## src/rtl/mgmt_spi_responder.sv

```systemverilog
// rtl/mgmt_spi_responder.sv - SPI mode-0 responder bridging a host to an 8-bit housekeeping register bus
// Optional interrupt output enabled by defining MGMT_SPI_RESPONDER_IRQ_EN.
module mgmt_spi_responder #(
  parameter int SYNC_STAGES = 2,
  parameter int ADDR_WIDTH  = 8
) (
  input  logic                  clock,
  input  logic                  resetb,
  input  logic                  spi_sck,
  input  logic                  spi_csb,
  input  logic                  spi_sdi,
  output logic                  spi_sdo,
  output logic                  spi_sdo_oe,
  output logic [ADDR_WIDTH-1:0] reg_addr,
  output logic [7:0]            reg_wdata,
  output logic                  reg_we,
  output logic                  reg_re,
  input  logic [7:0]            reg_rdata,
  output logic                  busy
`ifdef MGMT_SPI_RESPONDER_IRQ_EN
  ,
  output logic                  irq,
  input  logic                  irq_clear
`endif
);

  typedef enum logic [2:0] {IDLE, CMD, ADDR, DATA, IGNORE} state_t;

  state_t state, state_n;

  logic [SYNC_STAGES-1:0] sck_sync, csb_sync, sdi_sync, fill;
  logic       sck_d, csb_d, csb_arm, sck_arm;
  logic       sck_s, csb_s, sdi_s;
  logic       sck_rise, sck_fall, csb_fall;
  logic       rise_ok, byte_done, cmd_valid;
  logic [7:0] in_byte;
  logic [6:0] shift_in;
  logic [7:0] shift_out;
  logic [2:0] bit_cnt;
  logic       cmd_wr, cmd_rd;
  logic       inc_pend, cap_pend;

  assign sck_s = sck_sync[SYNC_STAGES-1];
  assign csb_s = csb_sync[SYNC_STAGES-1];
  assign sdi_s = sdi_sync[SYNC_STAGES-1];

  assign sck_rise = sck_s & ~sck_d;
  assign sck_fall = ~sck_s & sck_d;
  // A CSB fall only counts once a genuine high level has been seen after reset,
  // so a reset in the middle of a transfer cannot restart it.
  assign csb_fall = ~csb_s & csb_d & csb_arm;

  // Rising SCK counts only after SCK has been seen low inside the transaction.
  assign rise_ok   = sck_rise & sck_arm & ~csb_s &
                     ((state == CMD) || (state == ADDR) || (state == DATA));
  assign byte_done = rise_ok && (bit_cnt == 3'd7);
  assign in_byte   = {shift_in, sdi_s};
  assign cmd_valid = (in_byte[5:0] == 6'd0) && (in_byte[7:6] != 2'b00);

  assign busy       = ~csb_s;
  assign spi_sdo_oe = (state == DATA) && cmd_rd;
  assign spi_sdo    = spi_sdo_oe & shift_out[7];

  // Input synchronizers, edge-detect delay flops and post-reset CSB qualification.
  always_ff @(posedge clock or negedge resetb) begin
    if (!resetb) begin
      sck_sync <= '0;
      csb_sync <= '1;
      sdi_sync <= '0;
      fill     <= '0;
      sck_d    <= 1'b0;
      csb_d    <= 1'b1;
      csb_arm  <= 1'b0;
    end else begin
      sck_sync <= {sck_sync[SYNC_STAGES-2:0], spi_sck};
      csb_sync <= {csb_sync[SYNC_STAGES-2:0], spi_csb};
      sdi_sync <= {sdi_sync[SYNC_STAGES-2:0], spi_sdi};
      fill     <= {fill[SYNC_STAGES-2:0], 1'b1};
      sck_d    <= sck_s;
      csb_d    <= csb_s;
      if (fill[SYNC_STAGES-1] && csb_s) csb_arm <= 1'b1;
    end
  end

  // State register.
  always_ff @(posedge clock or negedge resetb) begin
    if (!resetb) state <= IDLE;
    else         state <= state_n;
  end

  // Next-state logic; CSB high returns to IDLE from any active state.
  always_comb begin
    state_n = state;
    case (state)
      IDLE:    if (csb_fall)  state_n = CMD;
      CMD:     if (byte_done) state_n = cmd_valid ? ADDR : IGNORE;
      ADDR:    if (byte_done) state_n = DATA;
      default: ;
    endcase
    if ((state != IDLE) && csb_s) state_n = IDLE;
  end

  // Shift registers, command/address capture and register bus strobes.
  always_ff @(posedge clock or negedge resetb) begin
    if (!resetb) begin
      sck_arm   <= 1'b0;
      shift_in  <= '0;
      shift_out <= '0;
      bit_cnt   <= '0;
      cmd_wr    <= 1'b0;
      cmd_rd    <= 1'b0;
      reg_addr  <= '0;
      reg_wdata <= '0;
      reg_we    <= 1'b0;
      reg_re    <= 1'b0;
      inc_pend  <= 1'b0;
      cap_pend  <= 1'b0;
    end else begin
      reg_we   <= 1'b0;
      reg_re   <= 1'b0;
      inc_pend <= 1'b0;
      cap_pend <= reg_re;

      if (state == IDLE) sck_arm <= 1'b0;
      else if (!sck_s)   sck_arm <= 1'b1;

      if (csb_fall) begin
        bit_cnt   <= '0;
        cmd_wr    <= 1'b0;
        cmd_rd    <= 1'b0;
        shift_out <= '0;
      end

      if (rise_ok) begin
        shift_in <= in_byte[6:0];
        bit_cnt  <= bit_cnt + 3'd1;
      end

      if (byte_done) begin
        case (state)
          CMD: if (cmd_valid) begin
            cmd_wr <= in_byte[7];
            cmd_rd <= in_byte[6];
          end
          ADDR: begin
            reg_addr <= in_byte[ADDR_WIDTH-1:0];
            reg_re   <= cmd_rd;
          end
          DATA: begin
            if (cmd_wr) begin
              reg_wdata <= in_byte;
              reg_we    <= 1'b1;
            end
            inc_pend <= 1'b1;
          end
          default: ;
        endcase
      end

      if (inc_pend) begin
        reg_addr <= reg_addr + ADDR_WIDTH'(1);
        reg_re   <= cmd_rd && (state == DATA);
      end

      // Falls right after a byte boundary (bit_cnt==0) must not shift, otherwise
      // the freshly loaded MSB would be lost before the host samples it.
      if (cap_pend)
        shift_out <= reg_rdata;
      else if (sck_fall && (state == DATA) && (bit_cnt != 3'd0))
        shift_out <= {shift_out[6:0], 1'b0};
    end
  end

`ifdef MGMT_SPI_RESPONDER_IRQ_EN
  logic wr_seen;
  logic csb_rise;

  assign csb_rise = csb_s & ~csb_d;

  // Interrupt raised at the end of any transaction that completed a write byte.
  always_ff @(posedge clock or negedge resetb) begin
    if (!resetb) begin
      wr_seen <= 1'b0;
      irq     <= 1'b0;
    end else begin
      if (csb_fall)                                      wr_seen <= 1'b0;
      else if (byte_done && (state == DATA) && cmd_wr)   wr_seen <= 1'b1;
      if (csb_rise && wr_seen) irq <= 1'b1;
      else if (irq_clear)      irq <= 1'b0;
    end
  end
`endif

endmodule
```

## config.mk

```make
export PLATFORM = asap7
export DESIGN_NAME = mgmt_spi_responder
export DESIGN_NICKNAME = d
export VERILOG_FILES = /design/src/rtl/mgmt_spi_responder.sv
export SDC_FILE = /design/constraint.sdc
export NUM_CORES = 1
export LEC_CHECK = 0
export ABC_CLOCK_PERIOD_IN_PS = 870
export BUFFER_PORTS_ARGS = -buffer_cell BUFx3_ASAP7_75t_R
export CAP_MARGIN = 20
export CORE_MARGIN = 1
export CORE_UTILIZATION = 55
export CORNER = WC
export CTS_CLUSTER_DIAMETER = 15
export DETAILED_ROUTE_END_ITERATION = 7
export HOLD_SLACK_MARGIN = 3.0
export PLACE_DENSITY = 0.77
export SYNTH_ARGS = -nofsm -noshare
export SYNTH_HDL_FRONTEND = slang
export SYNTH_SLANG_ARGS = --single-unit
export TNS_END_PERCENT = 30
```

## constraint.sdc

```tcl
# times in ps, capacitances in fF
create_clock -name clock -period 870 [get_ports clock]
set_input_delay 87 -clock clock [delete_from_list [all_inputs] [get_ports clock]]
set_output_delay 87 -clock clock [all_outputs]
set_load 0.5 [all_outputs]
```

-- Word level (Yosys, flattened, before mapping)
Cells that the tools add are included.
- add/sub/neg operators: 2
- equality and inequality tests: 8
- mux-type cells: 32
- bitwise gates (word level): 11
- reductions and logical operators: 22
- operators by type and width (kind ; number):
    $mux W8 ; 6
    $mux W3 ; 7
    $mux W1 ; 18
    $pmux W3 S3 ; 1
    $reduce_bool A3 Y1 ; 3
    $add A8 B1 Y8 const B ; 1
    $and A1 B1 Y1 ; 8
    $reduce_bool A2 Y1 ; 4
    $logic_and A1 B1 Y1 ; 7
    $eq A3 B2 Y1 const B ; 2
    $logic_not A6 Y1 ; 1
    $ne A3 B2 Y1 const B ; 2
    $reduce_and A4 Y1 ; 1
    $reduce_bool A4 Y1 ; 1
    $add A3 B1 Y3 const B ; 1
    $eq A3 B1 Y1 const B ; 1
    $eq A3 B3 Y1 const B ; 1
    $logic_not A3 Y1 ; 1
    $ne A3 B3 Y1 const B ; 1
    $not A1 Y1 ; 3
    $reduce_and A3 Y1 ; 1
    $logic_or A1 B1 Y1 ; 2
    $ne A2 B1 Y1 const B ; 1
    $reduce_and A2 Y1 ; 1
- bits in registers: 55
- output and inout bits: 21
- logic and storage cells: 95

-- Longest topological paths before layout
Gate-level depths: netlist (run 1).
- word-level depth: 9
- depth in mapped cells: 7

-- Worst setup path after synthesis (run 1)
No wires, ideal clock.
- kind: reg-to-reg
- from: register csb_sync[1]
- to: register reg_wdata[3]
- library setup time: 38.6 ps
- arrival: 377.7 ps
- path slack: 453.8 ps
- cell stages (with the launch flop): 7
- clock period less this slack: 416.2 ps
- path through: DFFASRHQNx1 -> INVx3 -> OR4x1 -> OR5x1 -> BUFx6f -> AND2x4 -> AOI21x1
- word-level cells in the longest chain between the ends: 5
- RTL lines (what ; line ; source):
    from (decl) ; 31 ; logic [SYNC_STAGES-1:0] sck_sync, csb_sync, sdi_sync, fill;
    from (signal assigned) ; 76 ; csb_sync <= {csb_sync[SYNC_STAGES-2:0], spi_csb};
    $not A1 Y1 ; 54 ; assign rise_ok = sck_rise & sck_arm & ~csb_s &
    $and A1 B1 Y1 (2 in a row) ; 54 ;
    $logic_and A1 B1 Y1 ; 56 ; assign byte_done = rise_ok && (bit_cnt == 3'd7);
    $reduce_and A3 Y1 (no line) ; -- ;
    to (signal assigned) ; 151 ; reg_wdata <= in_byte;
    to (decl) ; 15 ; output logic [7:0] reg_wdata,
No other way between the ends.
A chain may end at the register's enable or synchronous reset.

-- Final worst setup path (run 1)
- from: register state[2]
- to: output spi_sdo
- word-level cells in the longest chain between the ends: 3
- RTL lines (what ; line ; source):
    from (decl) ; 29 ; state_t state, state_n;
    from (signal assigned) ; 88 ; else state <= state_n;
    $eq A3 B2 Y1 ; 61 ; assign spi_sdo_oe = (state == DATA) && cmd_rd;
    $logic_and A1 B1 Y1 ; 61 ;
    $and A1 B1 Y1 ; 62 ; assign spi_sdo = spi_sdo_oe & shift_out[7];
    to (decl) ; 12 ; output logic spi_sdo,
No other way between the ends.

==> impl_metrics.csv, run 1 <==
group,metric,value,unit
layout,register_area,20.8,um^2
yosys,synth_area_leaders,"DFFASRHQNx1 (54%), INVx1 (5.5%), NAND2x1 (3.9%)",
grt,grt_overflow,0,
layout,fin_cells,393,
layout,multi_input_area,14.1,um^2
yosys,ys_ff_latch,55,
timing,final_max_slew_viol_count,0,
power,cellPowerDensity,1860,nW/um^2
min_path,hold_path_class,"input port to flop",
die,row_count,30,
timing,setup_tns,0,ps
worst_setup_path,cp.required,783,ps
layout,diodes,0,
clocking,clock_sinks,55,
placed_design,postPlaceCellArea,44.3,um^2
clocking,cts_tree,"done",
layout,fin_area,45.3,um^2
run_status,status,"finished, final reports clean",
placed_design,hpwlAfterDp,494,um
clocking,cts_buffer_depth,2,
placed_design,dp_cells,382,
drt,final_antenna_net_count,0,
worst_setup_path,path_cells,"INVx1, OR3x1, OR3x1, INVx1, BUFx3",
timing,setup_violations,0,
placed_design,portBuffers,33,
yosys,synth_top_area_cell,"DFFASRHQNx1",
timing,min_period,509,ps
worst_setup_path,cp_max_fo,11,
clocking,cts_setup_buffers,0,
timing,fin_crit_sh,58.6,%
clocking,ctsRootBufferMaster,"BUFx2",
timing,rsz0062_at_grt,"no",
yosys,netlist_area,38.4,um^2
die,die_h,10.4,um
drt,first_iter_violations,50,
timing,slew_headroom,43.5,%
yosys,yosysMostFrequentCell,"DFFASRHQNx1",
yosys,ys_types,35,
worst_setup_path,path_class,"flop to primary output",
layout,nets,346,
yosys,seq_area_frac_synth,54.4,%
worst_setup_path,r2r_cells,5,
clocking,hold_buffers,4,
drt,drc,0,
clocking,clk_latency,86,ps
yosys,synth_common_cells,"DFFASRHQNx1 (55), INVx1 (48), NAND2x1 (17)",
grt,first_global_vias,2304,
worst_setup_path,worst-path-buf-inv,3,
placed_design,gp_congestion,0.527,
grt,grt_usage,7.59,%
timing,holdWs,13.8,ps
worst_setup_path,cp_top_family,"flip-flops",
worst_setup_path,crit_end,"spi_sdo",
worst_setup_path,max_stage_delay,153,ps
yosys,ys_warn_count,1,
die,start_util,56.9,%
layout,nFillCells,383,
die,pin_count,34,
worst_setup_path,r2r-start,"state[2]",
yosys,syn_area_per_cell,0.157,um^2
worst_setup_path,worstReg2RegEnd,"reg_wdata[7]",
grt,grt_first_pass_wirelength,1070,um
timing,hold_violations,0,
timing,skew,10.1,ps
drt,num_vias,2466,
yosys,synth_flop_cell,"DFFASRHQNx1",
layout,layout-drive-gt1-share,26.4,%
worst_setup_path,cp-start-kind,"flop",
worst_setup_path,cp.arrival,422,ps
worst_setup_path,cp.depth,5,
drt,vias_per_cell,6.27,
worst_setup_path,crit_path_end_kind,"primary output",
die,core,67.4,um^2
timing,max_freq,1.96,GHz
clocking,cts_max_level,2,
clocking,clk_pin_slew,66,ps
drt,wire_per_inst,1.62,um
drt,drt_pass1_iterations,2,
clocking,cts_buffers,5,
timing,tightest_slew,181,ps
job,max-cap-violations,0,
grt,grt_max_degree,30,
power,peakVddDrop,0.796,mV
worst_setup_path,slowest_stage,"DFFASRHQNx1",
die,die_area,107,um^2
die,fp.dieW,10.4,um
worst_setup_path,cp-startpoint,"state[2]",
clocking,cts_resized,0,
layout,syn_to_final_growth,18.2,%
drt,finalWirelength,636,um
yosys,syn_inst,245,
power,p_leak,470,nW
yosys,synth_top_area_share,54.4,%
worst_setup_path,ff2ff_setup_slack,383,ps
yosys,async_flop_share,100,%
layout make-up:
class	count	share of cell area [%]
Sequential cell	55	46.0
Multi-Input combinational cell	127	31.0
Timing Repair Buffer	38	7.17
Tie cell	56	5.40
Inverter	50	4.92
Tap cell	60	3.86
Clock buffer	7	1.64
registers in the layout, indices dropped and copies added (netlist names), 2 cells and up:
register / cells
bit_cnt: 3
csb_sync: 2
fill: 2
reg_addr: 8
reg_wdata: 8
sck_sync: 2
sdi_sync: 2
shift_in: 7
shift_out: 8
state: 3
metrics by stage:
step,worst slack [ps],power [mW],util [%]
6_report,361,0.0841,67.3
5_1_grt,342,0.0868,67.3
4_1_cts,359,0.0845,67.3
3_5_place_dp,392,0.0571,65.8
3_3_place_gp,402,0.0569,65.8
2_1_floorplan,454,0.0538,-
worst min path at each step:
stage / to / slack, ps / cells past startpoint / startpoint
2_1_floorplan: csb_d / 44 / 0 / resetb
6_report: sdi_sync[0] / 14 / 2 / spi_sdi
4_1_cts: csb_sync[0] / 10 / 2 / spi_csb
5_1_grt: sdi_sync[0] / 6 / 2 / spi_sdi
3_3_place_gp: fill[1] / 67 / 1 / fill[0]
3_5_place_dp: sck_sync[1] / 69 / 1 / sck_sync[0]
cell usage in the layout (no fill, tap or decap), types with 8 or more instances in the layout:
cell          n
AND3x1       12
INVx1        48
OA21x2       12
NAND2x1      17
AND2x2        9
OR3x1        14
TIEHIx1      56
DFFASRHQNx1  55
BUFx3        33
BUFx2        10
OAI21x1       8
cell families after synthesis:
kind of cell	Yosys count	share of synthesized area (%)
buf+inv	62	8.89
other cells	1	0.114
simple gates	74	19.6
flops	55	54.4
compound gates	53	17.0
power by group:
part           switching (mW)  leakage [nW]  total, mW  internal (mW)
Combinational         0.00644           348     0.0118        0.00504
Sequential            0.00415           109     0.0444         0.0401
Clock                  0.0164          12.3     0.0279         0.0115
Total                  0.0270           470     0.0841         0.0566
per-layer routing:
layer	global-route usage [%]	wire length [um]	vias to the layer above
M2	18.1	256	1370
M4	2.12	51	19
M7	0	0	-
M6	0	0	0
M1	-	-	938
M5	2.13	18	0
M3	14.8	309	139
(Power assumes the default switching activity.)
==> run 2: changes to the inputs <==
ABC_CLOCK_PERIOD_IN_PS = 440   (was 870)
CORE_UTILIZATION = 53   (was 55)
PLACE_DENSITY = 0.78   (was 0.77)
clock period = 440 ps   (was 870 ps; I/O delays follow)
==> impl_metrics.csv, run 2 (synthesized netlist as in run 1, its figures left out) <==
group,metric,value,unit
drt,finalWirelength,652,um
layout,nFillCells,380,
clocking,cts_buffers,5,
power,cellPowerDensity,3570,nW/um^2
power,p_leak,517,nW
layout,syn_to_final_growth,25.8,%
worst_setup_path,worst-path-buf-inv,0,
placed_design,gp_congestion,0.537,
drt,wire_per_inst,1.50,um
die,core,71.0,um^2
drt,num_vias,2692,
layout,layout-drive-gt1-share,34.1,%
placed_design,hpwlAfterDp,475,um
grt,first_global_vias,2314,
die,fp.dieW,10.5,um
worst_setup_path,cp-start-kind,"flop",
timing,skew,10.3,ps
drt,vias_per_cell,6.20,
clocking,cts_max_level,2,
clocking,cts_buffer_depth,2,
worst_setup_path,r2r-start,"bit_cnt[0]",
drt,drc,0,
timing,fin_crit_sh,97.0,%
power,finalPower,172,uW
worst_setup_path,ff2ff_setup_slack,13,ps
die,pin_count,34,
drt,drt_pass1_iterations,4,
clocking,clk_latency,87,ps
clocking,clk_pin_slew,74,ps
job,max-cap-violations,0,
worst_setup_path,cp_top_family,"simple AND/OR/NAND/NOR gates",
timing,min_period,427,ps
clocking,cts_tree,"done",
timing,final_max_slew_viol_count,0,
worst_setup_path,crit_path_end_kind,"flop",
worst_setup_path,cp.required,501,ps
timing,max_freq,2.34,GHz
grt,grt_max_degree,49,
timing,hold_violations,0,
min_path,hold_path_class,"input port to async pin",
placed_design,dp_cells,398,
die,die_h,10.5,um
timing,setup_ws,13.1,ps
worst_setup_path,cp.arrival,488,ps
worst_setup_path,slowest_stage,"DFFASRHQNx1",
placed_design,portBuffers,33,
run_status,status,"finished, final reports clean",
die,start_util,54.1,%
timing,setup_tns,0,ps
worst_setup_path,path_cells,"NOR3x2, AND5x2, NAND3x2, OR2x2, OA211x2",
worst_setup_path,worstReg2RegEnd,"reg_addr[4]",
worst_setup_path,path_class,"flop to flop",
layout,fin_cells,434,
layout,nets,384,
layout,final_common_cell,"TIEHIx1",
timing,slew_headroom,32.9,%
die,die_area,110,um^2
layout,diodes,0,
die,row_count,31,
placed_design,dp_slack,26.4,ps
layout,most-common-layout-cells,"TIEHIx1 (56), DFFASRHQNx1 (55), INVx1 (48), BUFx2 (45), BUFx3 (36)",
grt,grt_usage,7.34,%
drt,final_antenna_net_count,0,
grt,grt_first_pass_wirelength,1060,um
worst_setup_path,max_stage_delay,143,ps
clocking,clock_sinks,55,
power,peakVddDrop,1.27,mV
grt,grt_overflow,0,
timing,setup_violations,0,
layout,final_util,68.0,%
layout,largestRegisters,"reg_addr (8), reg_wdata (8), shift_out (8)",
drt,first_iter_violations,61,
timing,tightest_slew,215,ps
worst_setup_path,r2r_cells,5,
worst_setup_path,cp_max_fo,7,
clocking,ctsRootBufferMaster,"BUFx2",
-- run 2: cell count changes in the layout (fill, tap and decap cells not counted), sizes merged --
cell / delta
BUF: +38
INV: +1
-- run 2: timing repair --
action                                  CTS  global route
hold buffers                             19             3
setup buffers                             2             4
resized for setup                         1             0
pin swaps                                 0             0
hold endpoints to repair                 55             3
endpoints found under the setup margin    1             1
-- run 2: report_power, final --
group | internal (mW) | total [mW] | switching, mW
Combinational | 0.0138 | 0.0328 | 0.0186
Clock | 0.0222 | 0.0564 | 0.0342
Sequential | 0.0794 | 0.0830 | 0.00349
Total | 0.115 | 0.172 | 0.0563
-- run 2: per-layer routing --
layer / vias to the layer above / track usage (%) / wire [um]
M1: 1015 / - / -
M2: 1497 / 17.0 / 244
M3: 151 / 14.6 / 325
M4: 29 / 2.17 / 58
M5: 0 / 2.22 / 24
M6: 0 / 0 / 0
M7: - / 0 / 0
-- run 2: how the worst max path moves through the flow --
stage	start	endpoint	slack (ps)	depth (start not counted)
final	bit_cnt[0]	reg_addr[4]	13	5
after detailed placement	csb_sync[1]	shift_in[6]	26	6
after CTS	state[2]	spi_sdo	2	6
after floorplan	csb_sync[1]	reg_wdata[3]	24	6
after global placement	csb_sync[1]	shift_in[6]	31	6
after global routing	state[2]	spi_sdo	-1	6
-- run 2: layout make-up --
type / count / area, um^2 / share of cell area, %
Tap cell: 62 / 1.81 / 3.75
Tie cell: 56 / 2.45 / 5.08
Clock buffer: 7 / 0.714 / 1.48
Timing Repair Buffer: 76 / 6.07 / 12.6
Clock inverter: 1 / 0.0875 / 0.181
Multi-Input combinational cell: 127 / 14.1 / 29.1
Sequential cell: 55 / 20.8 / 43.2
Inverter: 50 / 2.23 / 4.62
-- run 2: through the flow --
step | area, um^2 | hold slack [ps]
after floorplan | 40.8 | 1.16
after global placement | 45.4 | 48.6
after detailed placement | 45.4 | 48.7
after CTS | 47.7 | 6.43
after global routing | 48.3 | 3.01
final | 48.3 | 4.43
==> run 3: changes to the inputs <==
CELL_PAD_IN_SITES_DETAIL_PLACEMENT = 0   (was default)
CELL_PAD_IN_SITES_GLOBAL_PLACEMENT = 1   (was default)
CORE_UTILIZATION = 43   (was 53)
PLACE_DENSITY = default   (was 0.78)
PLACE_DENSITY_LB_ADDON = 0.1   (was default)
==> impl_metrics.csv, run 3 (synthesized netlist as in run 1, its figures left out) <==
group,metric,value,unit
clocking,cts_buffer_depth,2,
drt,drc,0,
worst_setup_path,max_stage_delay,144,ps
grt,grt_overflow,0,
die,die_area,131,um^2
placed_design,gp_congestion,0.554,
layout,largestRegisters,"reg_addr (8), reg_wdata (8), shift_out (8)",
drt,m2_length,296,um
drt,num_vias,2641,
worst_setup_path,crit_end,"reg_wdata[2]",
worst_setup_path,cp_max_fo,12,
timing,hold_violations,2,
grt,grt_max_degree,49,
worst_setup_path,cp-startpoint,"bit_cnt[2]",
clocking,ctsRootBufferMaster,"BUFx2",
min_path,hold_path_class,"input port to async pin",
timing,min_period,425,ps
layout,layout-drive-gt1-share,35.0,%
drt,drt_pass1_iterations,4,
drt,final_antenna_net_count,0,
timing,setup_tns,0,ps
timing,slew_headroom,25.3,%
grt,first_global_vias,2403,
worst_setup_path,cp-start-kind,"flop",
layout,diodes,0,
worst_setup_path,worst-path-buf-inv,1,
drt,first_iter_violations,68,
worst_setup_path,cp.depth,5,
drt,wl_m3,327,um
die,core,86.3,um^2
layout,nets,390,
clocking,cts_max_level,2,
power,peakVddDrop,1.18,mV
drt,finalWirelength,686,um
worst_setup_path,cp_top_family,"simple AND/OR/NAND/NOR gates",
layout,final_common_cell,"TIEHIx1",
layout,fin_area,48.6,um^2
drt,vias_per_cell,5.93,
die,row_count,34,
power,p_leak,518,nW
timing,rsz0062_at_grt,"yes",
timing,setup_violations,0,
job,max-cap-violations,0,
run_status,status,"finished, violations left",
drt,m4WireLength,46,um
clocking,clock_sinks,55,
worst_setup_path,crit_path_end_kind,"flop",
placed_design,postPlaceCellArea,45.7,um^2
layout,most-common-layout-cells,"TIEHIx1 (56), DFFASRHQNx1 (55), BUFx2 (51), INVx1 (48), BUFx3 (37)",
timing,skew,10.8,ps
clocking,cts_buffers,5,
worst_setup_path,ff2ff_setup_slack,15,ps
die,start_util,44.5,%
timing,max_freq,2.35,GHz
worst_setup_path,worstReg2RegEnd,"reg_wdata[2]",
timing,fin_crit_sh,96.6,%
grt,grt_usage,6.62,%
run_status,failed_checks,"hold timing",
layout,syn_to_final_growth,26.7,%
worst_setup_path,slowest_stage,"DFFASRHQNx1",
clocking,clk_latency,87,ps
placed_design,dp_cells,406,
die,fp.dieW,11.4,um
worst_setup_path,r2r-start,"bit_cnt[2]",
layout,fin_cells,445,
die,die_h,11.4,um
grt,grt_first_pass_wirelength,1160,um
timing,tightest_slew,239,ps
timing,final_max_slew_viol_count,0,
worst_setup_path,cp.arrival,484,ps
worst_setup_path,path_cells,"OR3x1, OR5x1, BUFx3, AND2x2, AOI21x1",
timing,holdWs,-2.14,ps
worst_setup_path,r2r_cells,5,
die,pin_count,34,
placed_design,portBuffers,33,
worst_setup_path,path_class,"flop to flop",
placed_design,hpwlAfterDp,510,um
clocking,cts_tree,"done",
clocking,clk_pin_slew,73,ps
power,cellPowerDensity,3320,nW/um^2
worst_setup_path,cp.required,499,ps
drt,wire_per_inst,1.54,um
## run 3: cell count changes in the layout (fill, tap and decap cells not counted)
cell	before	now
BUFx8	2	0
BUFx3	36	37
INVx3	1	2
BUFx2	45	51
INVx4	1	0
## run 3: cell type report
type | count | area [um^2]
clock buffer | 6 | 0.437
multi-input combinational | 127 | 14.1
fill | 487 | 37.7
tie | 56 | 2.45
timing repair buffer | 82 | 6.52
tap | 68 | 1.98
inverter | 50 | 2.23
clock inverter | 1 | 0.0729
sequential | 55 | 20.8
## run 3: how the worst min path moves through the flow
stage                            start            to  slack (ps)  depth (start not counted)
after CTS                 reg_rdata[2]  shift_out[2]           4                          3
after detailed placement       spi_csb   csb_sync[0]          49                          1
after global placement         spi_csb   csb_sync[0]          49                          1
final                           resetb   reg_addr[4]          -2                          2
after floorplan                 resetb         csb_d           1                          0
after global routing      reg_rdata[7]  shift_out[7]           4                          3
## run 3: power by group
| part | switching [mW] | internal, mW |
|---|---|---|
| logic | 0.0188 | 0.0143 |
| clock network | 0.0331 | 0.0118 |
| registers | 0.00365 | 0.0794 |
## run 3: per-stage QoR
stage	hold WS (ps)	util (%)	setup slack (ps)	power [mW]
2_1_floorplan	1.16	-	23.8	0.106
3_3_place_gp	48.6	53.0	26.5	0.115
3_5_place_dp	48.7	53.0	25.4	0.116
4_1_cts	3.92	55.4	14.7	0.163
5_1_grt	4.07	56.3	0.0843	0.169
6_report	-2.14	56.3	14.9	0.162
## run 3: repair_timing
item / in CTS / in global routing
setup buffers: 2 / 5
hold buffers: 19 / 6
pin swaps: 0 / 2
gates resized for setup: 0 / 1
hold endpoints to repair: 55 / 6
endpoints found under the setup margin: 1 / 3
## run 3: routing by layer
| layer | vias to the layer above | global-route usage (%) | share of wire [%] |
|---|---|---|---|
| M2 | 1479 | 16.6 | 43 |
| M1 | 1026 | - | - |
| M3 | 116 | 12.6 | 48 |
| M6 | 0 | 0 | 0 |
| M7 | - | 0 | 0 |
| M5 | 0 | 1.65 | 2.5 |
| M4 | 20 | 1.68 | 6.7 |
